**src/rtl/pool_requant_chan.sv**
```systemverilog
// pool_requant_chan: accumulates per-channel 2x2 conv tiles, applies ReLU and
// 2x2 max-pooling, requantizes by an arithmetic right shift, and emits one
// saturated unsigned 8-bit pixel per output over a valid/ready handshake.
// Optional build macro POOL_ROUND_EN: round-half-up on the requantization
// shift instead of truncation.
module pool_requant_chan #(
  parameter int NUM_CHAN = 4,
  parameter int ACC_W    = 24,
  parameter int SHIFT    = 4
) (
  input  logic        clk,
  input  logic        rst,
  input  logic        in_valid,
  output logic        in_ready,
  input  logic [83:0] conv_in,
  output logic        out_valid,
  input  logic        out_ready,
  output logic [7:0]  out_data,
  output logic        out_sat
);

  typedef enum logic [1:0] {ACC, POOL, OUT} state_t;

  localparam int              CNT_W = (NUM_CHAN > 1) ? $clog2(NUM_CHAN) : 1;
  localparam logic [CNT_W-1:0] LAST = CNT_W'(NUM_CHAN - 1);

  state_t                   state;
  logic [CNT_W-1:0]         chan_cnt;
  logic signed [ACC_W-1:0]  acc  [4];
  logic signed [ACC_W-1:0]  beat [4];
  logic [ACC_W-1:0]         relu [4];
  logic [ACC_W-1:0]         m;
  logic [ACC_W:0]           q;
  logic                     sat;

  // Combinational ready: low during reset and outside the accumulate phase.
  assign in_ready = rst & (state == ACC);

  // Sign-extend each 21-bit tile sum to the accumulator width.
  always_comb begin
    for (int i = 0; i < 4; i++) begin
      beat[i] = ACC_W'($signed(conv_in[i*21 +: 21]));
    end
  end

  // ReLU followed by max over the four pooled positions; lowest index wins ties.
  always_comb begin
    // NOTE: every variable gets a default before any conditional update, so
    // no path leaves it unassigned and no latch is inferred.
    m = '0;
    for (int i = 0; i < 4; i++) begin
      relu[i] = acc[i][ACC_W-1] ? '0 : acc[i];
      if (relu[i] > m) m = relu[i];
    end
  end

  // Requantization shift; m is non-negative so a logical shift is equivalent.
`ifdef POOL_ROUND_EN
  localparam logic [ACC_W:0] HALF = (ACC_W+1)'(1) << (SHIFT - 1);
  assign q = ({1'b0, m} + HALF) >> SHIFT;
`else
  assign q = {1'b0, m} >> SHIFT;
`endif

  assign sat = |q[ACC_W:8];

  // Control FSM with accumulators and registered output pixel.
  always_ff @(posedge clk or negedge rst) begin
    // NOTE: accumulators are cleared on reset because a partial channel sum
    // must never survive into the next pixel after a mid-operation reset.
    if (!rst) begin
      state     <= ACC;
      chan_cnt  <= '0;
      out_valid <= 1'b0;
      out_data  <= '0;
      out_sat   <= 1'b0;
      for (int i = 0; i < 4; i++) acc[i] <= '0;
    end else begin
      // NOTE: non-blocking assignments so every register samples the values
      // from before this edge, independent of statement order.
      case (state)
        ACC: begin
          if (in_valid) begin
            for (int i = 0; i < 4; i++) begin
              acc[i] <= (chan_cnt == '0) ? beat[i] : acc[i] + beat[i];
            end
            if (chan_cnt == LAST) begin
              chan_cnt <= '0;
              state    <= POOL;
            end else begin
              chan_cnt <= chan_cnt + 1'b1;
            end
          end
        end
        POOL: begin
          out_data  <= sat ? 8'hFF : q[7:0];
          out_sat   <= sat;
          out_valid <= 1'b1;
          state     <= OUT;
        end
        OUT: begin
          if (out_ready) begin
            out_valid <= 1'b0;
            state     <= ACC;
          end
        end
        default: state <= ACC;
      endcase
    end
  end

endmodule

```
**config.mk**
```make
export PLATFORM = ihp-sg13g2
export DESIGN_NAME = pool_requant_chan
export DESIGN_NICKNAME = d
export VERILOG_FILES = /design/src/rtl/pool_requant_chan.sv
export SDC_FILE = /design/constraint.sdc
export NUM_CORES = 1
export LEC_CHECK = 0
export BUFFER_PORTS_ARGS = -buffer_cell sg13g2_buf_4
export CORE_MARGIN = 25
export CORE_UTILIZATION = 50
export CTS_CLUSTER_DIAMETER = 40
export DETAILED_ROUTE_END_ITERATION = 8
export GPL_TIMING_DRIVEN = 1
export HOLD_SLACK_MARGIN = 0.02
export PLACE_DENSITY_LB_ADDON = 0.1
export RECOVER_POWER = 100
export SLEW_MARGIN = 10
export SYNTH_ARGS = -nofsm -noshare
export SYNTH_HDL_FRONTEND = slang
export SYNTH_SLANG_ARGS = --single-unit
```
**constraint.sdc**
```tcl
create_clock -name clk -period 5.5 [get_ports clk]
set_clock_uncertainty 0.05 [all_clocks]
set_input_delay 1.1 -clock clk [delete_from_list [all_inputs] [get_ports clk]]
set_output_delay 1.1 -clock clk [all_outputs]
set_load 0.02 [all_outputs]
```
Word level (Yosys, flattened, before mapping)
Index checks and enable logic that the tools add are counted.
- order comparisons: 4
- add/sub/neg operators: 5
- muxes and demuxes: 20
- equality and inequality tests: 6
- bitwise gates (word level): 1
- reduce and logical (&&, ||, !) cells: 7
- operators with widths (cell ; number):
    $mux W24 ; 7
    $mux W23 ; 5
    $add A24 B21 Y24 ; 4
    $gt A23 B24 Y1 ; 3
    $gt A23 B1 Y1 const B ; 1
    $reduce_or A12 Y1 ; 1
    $mux W2 ; 4
    $mux W8 ; 1
    $pmux W2 S3 ; 1
    $eq A2 B2 Y1 const B ; 2
    $logic_not A2 Y1 ; 2
    $ne A2 B2 Y1 const B ; 2
    $reduce_and A2 Y1 ; 2
    $reduce_and A3 Y1 ; 1
    $add A2 B1 Y2 const B ; 1
    $eq A2 B1 Y1 const B ; 1
    $ne A2 B1 Y1 const B ; 1
    $pmux W1 S2 ; 1
    $reduce_bool A2 Y1 ; 1
    $and A1 B1 Y1 ; 1
    $mux W1 ; 1
- word-level logic and storage cells: 52
- register bits after elaboration: 110
- output and inout port bits: 11
- input bits: 88

Longest topological paths before layout
Gate-level depths: netlist (run 1).
- depth in word-level cells: 11
- mapped depth: 31

Worst setup path before layout (run 1)
No wires, ideal clock.
- path kind: input port to flip-flop
- from: in conv_in[63]
- to: reg acc[23] (netlist name)
- library setup time: 0.132 ns
- stages: 25
- buffers on the path: 7
- arrival: 3.734 ns
- path slack: 1.584 ns
- cells stage by stage: buf_1 a21o_1 a221oi_1 buf_1 o21ai_1 and4_1 a221oi_1 buf_1 o21ai_1 nand3_1 a221oi_1 nor2_1 o21ai_1 buf_1 nand4_1 nand4_1 buf_1 a21oi_1 or2_1 buf_1 a21oi_1 buf_2 mux2_1 o21ai_1 a22oi_1
- word-level cells in the longest chain between the ends: 2
- RTL lines (item ; line ; source):
    start, declared ; 15 ; input logic [83:0] conv_in,
    $add A24 B21 Y24 ; 85 ; acc[i] <= (chan_cnt == '0) ? beat[i] : acc[i] + beat[i];
    $mux W24 ; 85 ;
    end signal, assigned by index ; 85 ;
    end, declared ; 29 ; logic signed [ACC_W-1:0] acc [4];
Every way passes these cells.
A chain may end at the register's enable or synchronous reset.

Final worst setup path (run 1)
- from: reg acc[71] (netlist name)
- to: reg out_data[1]
- word-level cells in the longest chain between the ends: 9
- RTL lines (item ; line ; source):
    $mux W23 (*) ; 52 ; relu[i] = acc[i][ACC_W-1] ? '0 : acc[i];
    $gt A23 B24 Y1 ; 53 ; if (relu[i] > m) m = relu[i];
    $mux W24 (*) ; 53 ;
    $gt A23 B24 Y1 ; 53 ;
    $mux W24 (*) ; 53 ;
    $gt A23 B24 Y1 ; 53 ;
    $mux W24 (*) ; 53 ;
    $reduce_or A12 Y1 ; 65 ; assign sat = |q[ACC_W:8];
    $mux W8 (*) ; 96 ; out_data <= sat ? 8'hFF : q[7:0];
    end signal, assigned ; 96 ;
    end, declared ; 18 ; output logic [7:0] out_data,
Mark *: on every way between the ends. The rest lies on a longest branch, timed or not.

==> results of run 1 <==
## flip-flops by register name, summed over array words and instances, names as in the netlist
register / count
out_data: 8
out_valid: 1
state: 2
chan_cnt: 2
acc: 96
out_sat: 1
## logic make-up (layout without fill, tap and decap cells)
kind of cell,count (synthesis),after routing,synth area share
buffers and inverters,494,469,0.140
flip-flops,110,110,0.189
XOR/XNOR,22,22,0.0112
AO/OA/AOI/OAI,755,755,0.266
multiplexers,121,121,0.0770
AND/OR/NAND/NOR,1031,1031,0.317
## cells in the mapped netlist
| cell | number | area [sq um] |
|---|---|---|
| and3_1 | 26 | 330 |
| buf_2 | 56 | 508 |
| or4_1 | 11 | 160 |
| nand2_1 | 234 | 1700 |
| nor3_2 | 3 | 49.0 |
| a221oi_1 | 59 | 856 |
| nand3b_1 | 16 | 203 |
| o21ai_1 | 340 | 3080 |
| mux2_1 | 120 | 2180 |
| xor2_1 | 3 | 43.5 |
| mux2_2 | 1 | 20.0 |
| buf_16 | 6 | 272 |
| nor4_1 | 25 | 272 |
| nor2_2 | 1 | 10.9 |
| and2_1 | 52 | 472 |
| buf_4 | 10 | 145 |
| a21o_1 | 51 | 648 |
| and4_1 | 15 | 218 |
| inv_1 | 132 | 719 |
| and2_2 | 1 | 10.9 |
| buf_8 | 15 | 354 |
| a21oi_2 | 3 | 43.5 |
| nor3_1 | 80 | 726 |
| a22oi_1 | 125 | 1360 |
| dfrbpq_1 | 110 | 5390 |
| nor2b_1 | 38 | 345 |
| a21oi_1 | 177 | 1610 |
| xnor2_1 | 19 | 276 |
| nor4_2 | 6 | 131 |
| inv_2 | 2 | 14.5 |
| nand4_1 | 39 | 425 |
| or3_1 | 13 | 165 |
| nor2b_2 | 3 | 38.1 |
| nand2b_1 | 63 | 572 |
| nor2_1 | 254 | 1840 |
| or2_1 | 40 | 363 |
| nand3_1 | 111 | 1010 |
| buf_1 | 273 | 1980 |
## through the flow
step	instances	worst slack [ns]	util	cell area [sq um]	hold WS [ns]
2_1_floorplan	2533	1.58	-	28500	0.220
3_3_place_gp	2489	0.823	0.507	28300	0.236
4_1_cts	2508	0.628	0.520	29000	0.244
5_1_grt	2508	0.120	0.518	28900	0.267
6_report	2508	0.492	0.518	28900	0.244
3_5_place_dp	2489	0.655	0.507	28300	0.235
## critical path: cells and delay by family, from the launching register on
kind	cells	cell delay, ns
and+or+nand+nor	10	1.65
buffers and inverters	7	1.42
AOI/OAI and AO/OA	6	0.93
muxes	2	0.48
DFF	1	0.24
xor gates and xnor gates	1	0.11
## worst paths after layout
kind / start / end / slack [ns] / cells past startpoint
hold / removal: acc[11] / acc[11] / 0.24 / 2
hold reg to reg: acc[11] / acc[11] / 0.24 / 2
min in group asynchronous: rst / out_valid / 0.93 / 1
max in group asynchronous: rst / acc[65] / 2.75 / 8
setup reg to reg: acc[71] / out_data[1] / 0.49 / 26
setup / recovery: acc[71] / out_data[1] / 0.49 / 26
## layout by cell type (no fill, tap or decap), drive strengths merged, types with 63 or more instances in the layout
cell type,count
nor2,255
inv,136
nand3,111
o21ai,340
nand2b,63
a21oi,180
buf,331
mux2,121
nand2,234
nor3,83
dfrbpq,110
a22oi,125
## per-layer routing
metal   routed length (um)  GRT usage  up-vias
Metal4                4690    0.00701       15
Metal2               35200      0.264     8142
Metal5                 165          0        -
Metal1                   -          -     8806
Metal3               32500      0.178      768
## cell type report
cell class	count	area, sq um
clock inverters	2	10.9
inverters	134	733
repair buffers	316	2890
clock buffers	17	749
flip-flops and latches	110	5390
multi-input cells	1929	19100
fillers	3501	26900
==> impl_results.md, run 1 <==
* Run status: finished with violations
* Failing checks: max-fanout violations
* Largest net degree at the start of global routing at 17
* Unrepaired setup endpoints after global routing: false
* Synthesized area divided by synthesized cell count at 11.3 sq um
* Synthesized netlist cell count at approximately 2500
* Data arrival time of the critical path at a little over 5 ns
* Overall Global Routing Usage at 0.110
* Max-slew headroom at 0.752
* Gates resized, CTS repair at 0
* Highest clock rate at 0.200 GHz
* Warning count from the yosys run at 1
* Max cap viols at 0
* Drt total wl at ~73000 um
* Share of post-route cells with drive strength above 1 at 0.0459
* Row cnt at between 60 and 70
* Cell with the largest stage delay on the worst path: a221oi_1
* Effective utilization at floorplan at 0.511
* Per-cell routed wire length at between 20 and 30 um
* Launching element type of the critical path: flop
* Global-route wire length before repair at approximately 110000 um
* Vert. Die Dim at 289 um
* Antenna violations before repair at 0
* Type of the tightest min-delay check: reg2reg
* Sequential cell area fraction in the yosys report at 0.189
* Number of optimization iterations in the first detailed-route pass at 4
* Via count of the first global-routing pass at between 15000 and 20000
* Placed wire-length estimate at 59500 um
* Core footprint at around 56000 sq um
* Area added between synthesis and finish at 1.30%
* Transition time of the tightest slew-check pin at 0.622 ns
* Worst-skew pair later-pin latency at 0.31 ns
* Kind of end point of the critical path: flop
* Die width at around 290 um
* Most common cell on crit path: buf_1
* Setup Crit Path Kind: reg2reg
* Post-synthesis net count at roughly 2600
* Number of top-level pins at around 100
* Total Nets Final at about 2600
* Detailed-route vias per instance at 7.07
* Area of the mapped netlist at approximately 29000 sq um
* Clock sinks at 110
* TritonCTS clock tree: built
* Clock Root Buffer: buf_8
* Area of the die at roughly 83000 sq um
* Quantity of I/O buffers inserted on ports at around 100
* Maximum single-stage delay on the critical path at around 0.27 ns
* Clock buffer depth at 2
* Number of max-fanout violations in the final report at 1
* Setup Viol. Count Final at 0
* Final weighted congestion of routability-driven global placement at 0.551
* FF+latch count, synth at 110
* Antenna Cells at 0
* Post-route ant nets at 0
* Hold_buf cts at 0
* Portion of the clock cycle consumed by the worst path in the final layout at 0.910
* Final count of pins violating max slew at 0
* Total clock buffers created by CTS at 17
* Total number of vias at between 15000 and 20000
* Overall overflow remaining after global route at 0
* Min cycle time layout at 5.01 ns
* Tapcell count at 0
* Total count of hold-check failures in the final report at 0
* DRC errors left at 0
* Worst EP required at roughly 5.6 ns
* Setup TNS Final at 0 ns
* Clk slew on worst S/H paths at 0.03 ns
* Crit-path max FO at 8
* Count of cell types in the netlist at 38
* Number of H-tree branching levels at 4
* Iter 0 DRT Violations at 1480
* Number of setup buffers added after CTS at 0
Power of run 1 is not shown: default switching activity piles up to over one toggle a cycle in this logic, so the estimate is an artifact.
==> inputs of run 2 (changes only) <==
--- a/config.mk
+++ b/config.mk
@@ -5,7 +5,8 @@
 export SDC_FILE = /design/constraint.sdc
 export NUM_CORES = 1
 export LEC_CHECK = 0
-export BUFFER_PORTS_ARGS = -buffer_cell sg13g2_buf_4
+export ABC_AREA = 1
+export BUFFER_PORTS_ARGS = -buffer_cell sg13g2_buf_2
 export CORE_MARGIN = 25
 export CORE_UTILIZATION = 50
 export CTS_CLUSTER_DIAMETER = 40
==> run 2 against run 1 <==
  * Register-to-register slack better by 0.19 ns
  * Worst hold slack got worse by 0.0018 ns
  * Worst setup slack gained 0.19 ns
  * The run still ends with max-fanout violations unresolved
  * Critical path depth grew 14
  * Sequential share of layout area up 5.4 points
  * Clock-buffer cell count is the same
  * Die area decreased by 21%
  * Core utilization grew 1.5 points
  * Critical path type unchanged
==> impl_results.md, run 2 <==
* Crit-path max FO at 8 (unchanged)
* Max cap viols at 0 (unchanged)
* Most common library cells after synthesis: nand2_1, nor2_1, inv_1 (was o21ai_1, buf_1, nor2_1)
* Cell type group with the largest total delay on the critical path: simple AND/OR/NAND/NOR gates (unchanged)
* Maximum single-stage delay on the critical path at 0.25 ns (was 0.27 ns)
* Most repeated cell in the gate-level netlist after synthesis: nand2_1 (was o21ai_1)
* Setup TNS Final at 0 ns (unchanged)
* Setup Viol. Count Final at 0 (unchanged)
* Minimum setup slack in the final design at 0.683 ns (was 0.492 ns)
* Area added between synthesis and finish at 4.91% (was 1.30%)
* Gates resized, CTS repair at 0 (unchanged)
* Clock buffer depth at 2 (unchanged)
* Launching element type of the critical path: flop (unchanged)
* DP Worst Slack at 0.832 ns (was 0.655 ns)
* Total count of hold-check failures in the final report at 0 (unchanged)
* Largest registers: acc (96), out_data (8) (unchanged)
* Die width at 257 um (was 289 um)
* Post-route ant nets at 0 (unchanged)
* Main flop type after synthesis: dfrbpq_1 (unchanged)
* Most common cell on crit path: nand2_1 (was buf_1)
* Data arrival time of the critical path at 4.96 ns (was 5.14 ns)
* Instance count along the most critical hold path at 2 (unchanged)
* Row cnt at 54 (was 62)
* Largest net degree at the start of global routing at 17 (unchanged)
* Routed length on Metal4 at 1070 um (was 4690 um)
* Largest cells by area after synthesis: dfrbpq_1, nand2_1, nor2_1, o21ai_1, inv_1 (was dfrbpq_1, o21ai_1, mux2_1, buf_1, nor2_1)
* Run status: finished with violations (unchanged)
* Via count of the first global-routing pass at 12101 (was 16835)
* Sequential cell area fraction in the yosys report at 0.252 (was 0.189)
* Total clock buffers created by CTS at 17 (unchanged)
* Unrepaired setup endpoints after global routing: false (unchanged)
* Antenna Cells at 0 (unchanged)
* DRC errors left at 0 (unchanged)
* Final weighted congestion of routability-driven global placement at 0.501 (was 0.551)
* Leading cell type in the layout, fill and taps excluded: nand2_1 (was o21ai_1)
* Kind of end point of the critical path: flop (unchanged)
* Highest clock rate at 0.208 GHz (was 0.200 GHz)
* Cell with the largest stage delay on the worst path: dfrbpq_1 (was a221oi_1)
* Register with the highest flop count: acc (unchanged)
* Per-cell routed wire length at 22.8 um (was 28.9 um)
* Setup Crit Path Kind: reg2reg (unchanged)
* Vert. Die Dim at 257 um (was 289 um)
* Failing checks: max-fanout violations (unchanged)
* Total routed wire length on the Metal2 layer at 23900 um (was 35200 um)
* Max reg flops at 96 (unchanged)
* Min cycle time layout at 4.82 ns (was 5.01 ns)
* Overall overflow remaining after global route at 0 (unchanged)
* Overall Global Routing Usage at 0.0960 (was 0.110)
* Fillers at 2666 (was 3501)
* Type of the tightest min-delay check: reg2reg (unchanged)
* Max-slew headroom at 0.800 (was 0.752)
* Antenna violations before repair at 0 (unchanged)
* Placed wire-length estimate at 39900 um (was 59500 um)
* TritonCTS clock tree: built (unchanged)
* Synthesized area divided by synthesized cell count at 10.8 sq um (was 11.3 sq um)
* FF+latch count, synth at 110 (unchanged)
* Most used cells in the layout excluding fill and tap cells: nand2_1, nor2_1, inv_1 (was o21ai_1, nor2_1, nand2_1, buf_1, a21oi_1)
* Post-synth top area share at 0.252 (was 0.189)
* Synthesized netlist cell count at 1974 (was 2533)
* Warning count from the yosys run at 1 (unchanged)
* Clk slew on worst S/H paths at 0.03 ns (about the same)
* Worst-skew pair later-pin latency at 0.32 ns (was 0.31 ns)
* Worst setup slack for register-to-register paths at 0.68 ns (was 0.49 ns)
* Count of cell types in the netlist at 34 (was 38)
* Post-synthesis net count at 2062 (was 2621)
* Number of optimization iterations in the first detailed-route pass at 5 (was 4)
* Most area-hungry cell type in the Yosys netlist: dfrbpq_1 (unchanged)
* Effective utilization at floorplan at 0.508 (was 0.511)
* Clock sinks at 110 (unchanged)
* Tapcell count at 0 (unchanged)
* Worst EP required at 5.64 ns (about the same)
* Final count of pins violating max slew at 0 (unchanged)
* Number of top-level pins at 99 (unchanged)
* Quantity of I/O buffers inserted on ports at 98 (unchanged)
* Total number of vias at 12298 (was 17731)
* Metal3 WL at 22700 um (was 32500 um)
* Drt total wl at 47700 um (was 72600 um)
* Worst-case reg-to-reg path depth at 40 (was 26)
* Share of post-route cells with drive strength above 1 at 0.105 (was 0.0459)
* Number of max-fanout violations in the final report at 1 (unchanged)
* Portion of the clock cycle consumed by the worst path in the final layout at 0.876 (was 0.910)
* Detailed-route vias per instance at 5.88 (was 7.07)
* Transition time of the tightest slew-check pin at 0.502 ns (was 0.622 ns)
* Global-route wire length before repair at 75400 um (was 112000 um)
* Total Nets Final at 2181 (was 2596)
* Core footprint at 42100 sq um (was 55800 sq um)
* Clock Root Buffer: buf_8 (unchanged)
* Number of H-tree branching levels at 4 (unchanged)
* Number of setup buffers added after CTS at 0 (unchanged)
* Hold_buf cts at 0 (unchanged)
* CP bufs+invs at 9 (was 7)
* Area of the die at 66000 sq um (was 83500 sq um)
* Path length in cells of the critical path at 40 (was 26)
* Area of the mapped netlist at 21400 sq um (was 28500 sq um)
* Iter 0 DRT Violations at 621 (was 1480)
[run 2: cell count changes after synthesis, moves of 53 or more]
cell	change
buf_1	-215
nand2_1	+206
o21ai_1	-183
mux2_1	-120
inv_1	+108
nand2_2	+71
a22oi_1	-64
nor3_1	-63
a21oi_1	-58
a221oi_1	-53
[run 2: kinds of logic (layout without fill, tap and decap cells)]
| logic type | count (synthesis) | after routing | synth area share |
|---|---|---|---|
| buf+inv | 341 | 460 | 0.122 |
| simple gates | 1106 | 1106 | 0.424 |
| compound gates | 360 | 360 | 0.163 |
| flops | 110 | 110 | 0.252 |
| xor+xnor | 57 | 57 | 0.0387 |
[run 2: worst register-to-register path, delay by kind of cell, from the launching register on]
kind,cells,stage delay (ns)
buf+inv,9,1.60
simple gates,29,2.56
compound gates,2,0.20
flops,1,0.25
[run 2: cell type report]
cell class / count / area, sq um / share of cell area
multi-input cells: 1523 / 13400 / 0.596
flip-flops and latches: 110 / 5390 / 0.240
repair buffers: 196 / 1570 / 0.0699
inverters: 245 / 1360 / 0.0605
clock buffers: 17 / 749 / 0.0334
clock inverters: 2 / 10.9 / 0.000485
[run 2: final timing paths]
check	from	to
hold reg to reg	out_valid	out_valid
setup / recovery	acc[71]	out_data[6]
hold / removal	out_valid	out_valid
setup reg to reg	acc[71]	out_data[6]
max in group asynchronous	rst	acc[61]
min in group asynchronous	rst	acc[15]
[run 2: per-stage QoR]
stage | std cells | utilization | cell area, sq um | hold WS, ns
after global placement | 2074 | 0.516 | 21700 | 0.227
after floorplan | 1974 | - | 21400 | 0.222
after global routing | 2093 | 0.533 | 22400 | 0.273
after detailed placement | 2074 | 0.516 | 21700 | 0.239
after CTS | 2093 | 0.534 | 22500 | 0.250
final | 2093 | 0.533 | 22400 | 0.242
[run 2: metal layers]
layer,track usage,share of wire,up-vias
Metal5,0,0.00059,-
Metal4,0,0.022,4
Metal3,0.167,0.48,216
Metal2,0.223,0.50,5503
Metal1,-,-,6575
Power of run 2 is left out for the same reason.
==> inputs of run 3 (changes only) <==
--- a/config.mk
+++ b/config.mk
@@ -7,7 +7,6 @@
 export LEC_CHECK = 0
 export ABC_AREA = 1
 export BUFFER_PORTS_ARGS = -buffer_cell sg13g2_buf_2
-export CORE_MARGIN = 25
 export CORE_UTILIZATION = 50
 export CTS_CLUSTER_DIAMETER = 40
 export DETAILED_ROUTE_END_ITERATION = 8
@@ -15,7 +14,7 @@
 export HOLD_SLACK_MARGIN = 0.02
 export PLACE_DENSITY_LB_ADDON = 0.1
 export RECOVER_POWER = 100
-export SLEW_MARGIN = 10
+export SLEW_MARGIN = 20
 export SYNTH_ARGS = -nofsm -noshare
 export SYNTH_HDL_FRONTEND = slang
 export SYNTH_SLANG_ARGS = --single-unit
==> run 3 against run 2 <==
  * Critical endpoint is now out_data[7]
  * Global-route usage is 1.2 points higher
  * Worst setup slack lost 0.058 ns
  * Cell area barely moved
  * Clock-buffer cell count stayed put
  * Critical path depth down 2
  * Critical path type unchanged
  * The flow still finishes with violations (max-fanout violations)
  * Worst hold slack gained 0.0021 ns
  * Final cell count about the same
  * Non-clock buffer count up 2
  * Sequential share of layout area barely moved
  * Maximum frequency fell by 1.2%
==> impl_results.md, run 3 (synthesized netlist as in run 2, its figures left out) <==
* Kind of end point of the critical path: flop (unchanged)
* Launching element type of the critical path: flop (unchanged)
* Crit-path max FO at 8 (unchanged)
* Effective utilization at floorplan at 0.508 (unchanged)
* Area used by multi-input combinational logic at 13400 sq um (about the same)
* TritonCTS clock tree: built (unchanged)
* Worst-case reg-to-reg path depth at 38 (was 40)
* Clock Root Buffer: buf_8 (unchanged)
* Setup TNS Final at 0 ns (unchanged)
* Reg-to-reg critical path startpoint: acc[95] (was acc[71])
* Number of setup buffers added after CTS at 0 (unchanged)
* Area of the die at 58500 sq um (was 66000 sq um)
* Largest net degree at the start of global routing at 17 (unchanged)
* Antenna violations before repair at 0 (unchanged)
* Register with the highest flop count: acc (unchanged)
* Iter 0 DRT Violations at 659 (was 621)
* Die width at 242 um (was 257 um)
* Path length in cells of the critical path at 38 (was 40)
* Total clock buffers created by CTS at 17 (unchanged)
* Total Nets Final at 2183 (was 2181)
* Unrepaired setup endpoints after global routing: false (unchanged)
* Metal3 WL at 22200 um (was 22700 um)
* Total number of vias at 12438 (was 12298)
* Per-cell routed wire length at 22.6 um (was 22.8 um)
* Leading cell type in the layout, fill and taps excluded: nand2_1 (unchanged)
* Antenna Cells at 0 (unchanged)
* Highest clock rate at 0.205 GHz (was 0.208 GHz)
* Worst-skew pair later-pin latency at 0.31 ns (was 0.32 ns)
* Source of the critical timing path: acc[95] (was acc[71])
* Setup Viol. Count Final at 0 (unchanged)
* Max-slew headroom at 0.815 (was 0.800)
* Number of optimization iterations in the first detailed-route pass at 4 (was 5)
* Cell with the largest stage delay on the worst path: dfrbpq_1 (unchanged)
* Minimum setup slack in the final design at 0.625 ns (was 0.683 ns)
* Area added between synthesis and finish at 5.00% (was 4.91%)
* Portion of the clock cycle consumed by the worst path in the final layout at 0.886 (was 0.876)
* Run status: finished with violations (unchanged)
* Fillers at 2633 (was 2666)
* Number of max-fanout violations in the final report at 1 (unchanged)
* Type of the tightest min-delay check: reg2reg (unchanged)
* CP bufs+invs at 8 (was 9)
* Share of post-route cells with drive strength above 1 at 0.105 (about the same)
* Row cnt at 54 (unchanged)
* Clock sinks at 110 (unchanged)
* Number of top-level pins at 99 (unchanged)
* Overall overflow remaining after global route at 0 (unchanged)
* Cell type group with the largest total delay on the critical path: simple AND/OR/NAND/NOR gates (unchanged)
* Maximum single-stage delay on the critical path at 0.27 ns (was 0.25 ns)
* Failing checks: max-fanout violations (unchanged)
* Worst setup slack for register-to-register paths at 0.62 ns (was 0.68 ns)
* Max cap viols at 0 (unchanged)
* Final design area excluding fillers at 22500 sq um (was 22400 sq um)
* Tapcell count at 0 (unchanged)
* Min cycle time layout at 4.88 ns (was 4.82 ns)
* Quantity of I/O buffers inserted on ports at 98 (unchanged)
* Worst EP required at 5.63 ns (was 5.64 ns)
* Endpoint of the most critical setup path: out_data[7] (was out_data[6])
* Overall Global Routing Usage at 0.108 (was 0.0960)
* Most used cells in the layout excluding fill and tap cells: nand2_1, nor2_1, inv_1 (unchanged)
* Final weighted congestion of routability-driven global placement at 0.499 (was 0.501)
* Vert. Die Dim at 242 um (was 257 um)
* Detailed-route vias per instance at 5.94 (was 5.88)
* Endpoint of the lowest-slack register-to-register path: out_data[7] (was out_data[6])
* DRC errors left at 0 (unchanged)
* Transition time of the tightest slew-check pin at 0.464 ns (was 0.502 ns)
* Via count of the first global-routing pass at 12086 (was 12101)
* Clock buffer depth at 2 (unchanged)
* Routed length on Metal4 at 1370 um (was 1070 um)
* Global-route wire length before repair at 75000 um (was 75400 um)
* Data arrival time of the critical path at 5.01 ns (was 4.96 ns)
* Max reg flops at 96 (unchanged)
* Most common cell on crit path: nand2_1 (unchanged)
* Number of H-tree branching levels at 4 (unchanged)
* Sequential Area at 5390 sq um (unchanged)
* Core footprint at 42100 sq um (unchanged)
* Total count of hold-check failures in the final report at 0 (unchanged)
* Largest registers: acc (96), out_data (8) (unchanged)
* Gates resized, CTS repair at 0 (unchanged)
* Placed wire-length estimate at 39500 um (was 39900 um)
* Total routed wire length on the Metal2 layer at 23800 um (was 23900 um)
* DP Worst Slack at 0.809 ns (was 0.832 ns)
* Drt total wl at 47400 um (was 47700 um)
* Post-route ant nets at 0 (unchanged)
* Hold_buf cts at 0 (unchanged)
* Cell area after placement at 21700 sq um (about the same)
* Clk slew on worst S/H paths at 0.03 ns (about the same)
* Final count of pins violating max slew at 0 (unchanged)
* Setup Crit Path Kind: reg2reg (unchanged)
## run 3: cell types whose count changed in the layout (fill, tap and decap cells not counted)
cell / delta
buf_1: +2
nand2_2: +1
nand2_1: -1
## run 3: how the worst min path moves through the flow
stage                 from          end  slack [ns]  cells past startpoint
6_report         out_valid    out_valid        0.24                      2
5_1_grt          out_valid    out_valid        0.27                      2
4_1_cts        chan_cnt[1]  chan_cnt[1]        0.25                      2
3_5_place_dp     out_valid    out_valid        0.24                      2
3_3_place_gp     out_valid    out_valid        0.23                      2
2_1_floorplan  chan_cnt[1]  chan_cnt[1]        0.22                      2
## run 3: cell type report
| cell class | instances | share of cell area |
|---|---|---|
| Sequential cell | 110 | 0.240 |
| Inverter | 245 | 0.0604 |
| Clock buffer | 17 | 0.0334 |
| Timing Repair Buffer | 198 | 0.0705 |
| Clock inverter | 2 | 0.000485 |
| Multi-Input combinational cell | 1523 | 0.595 |
## run 3: worst min-delay path, delay by kind of cell, from the launching register on
kind / cells / cell delay, ns
AOI/OAI and AO/OA: 1 / 0.05
buffers and inverters: 1 / 0.04
DFF: 1 / 0.17
## run 3: per-layer routing
layer,vias up,global-route usage,share of wire
Metal1,6582,-,-
Metal2,5582,0.255,0.50
Metal3,269,0.183,0.47
Metal4,5,0.000822,0.029
Metal5,-,0,0.00078
## run 3: metrics by stage
step,hold WS [ns],instances,util
after floorplan,0.222,1974,-
after global placement,0.229,2076,0.516
after detailed placement,0.237,2076,0.516
after CTS,0.246,2095,0.534
after global routing,0.270,2095,0.533
final,0.244,2095,0.533
Power of run 3 is left out for the same reason.
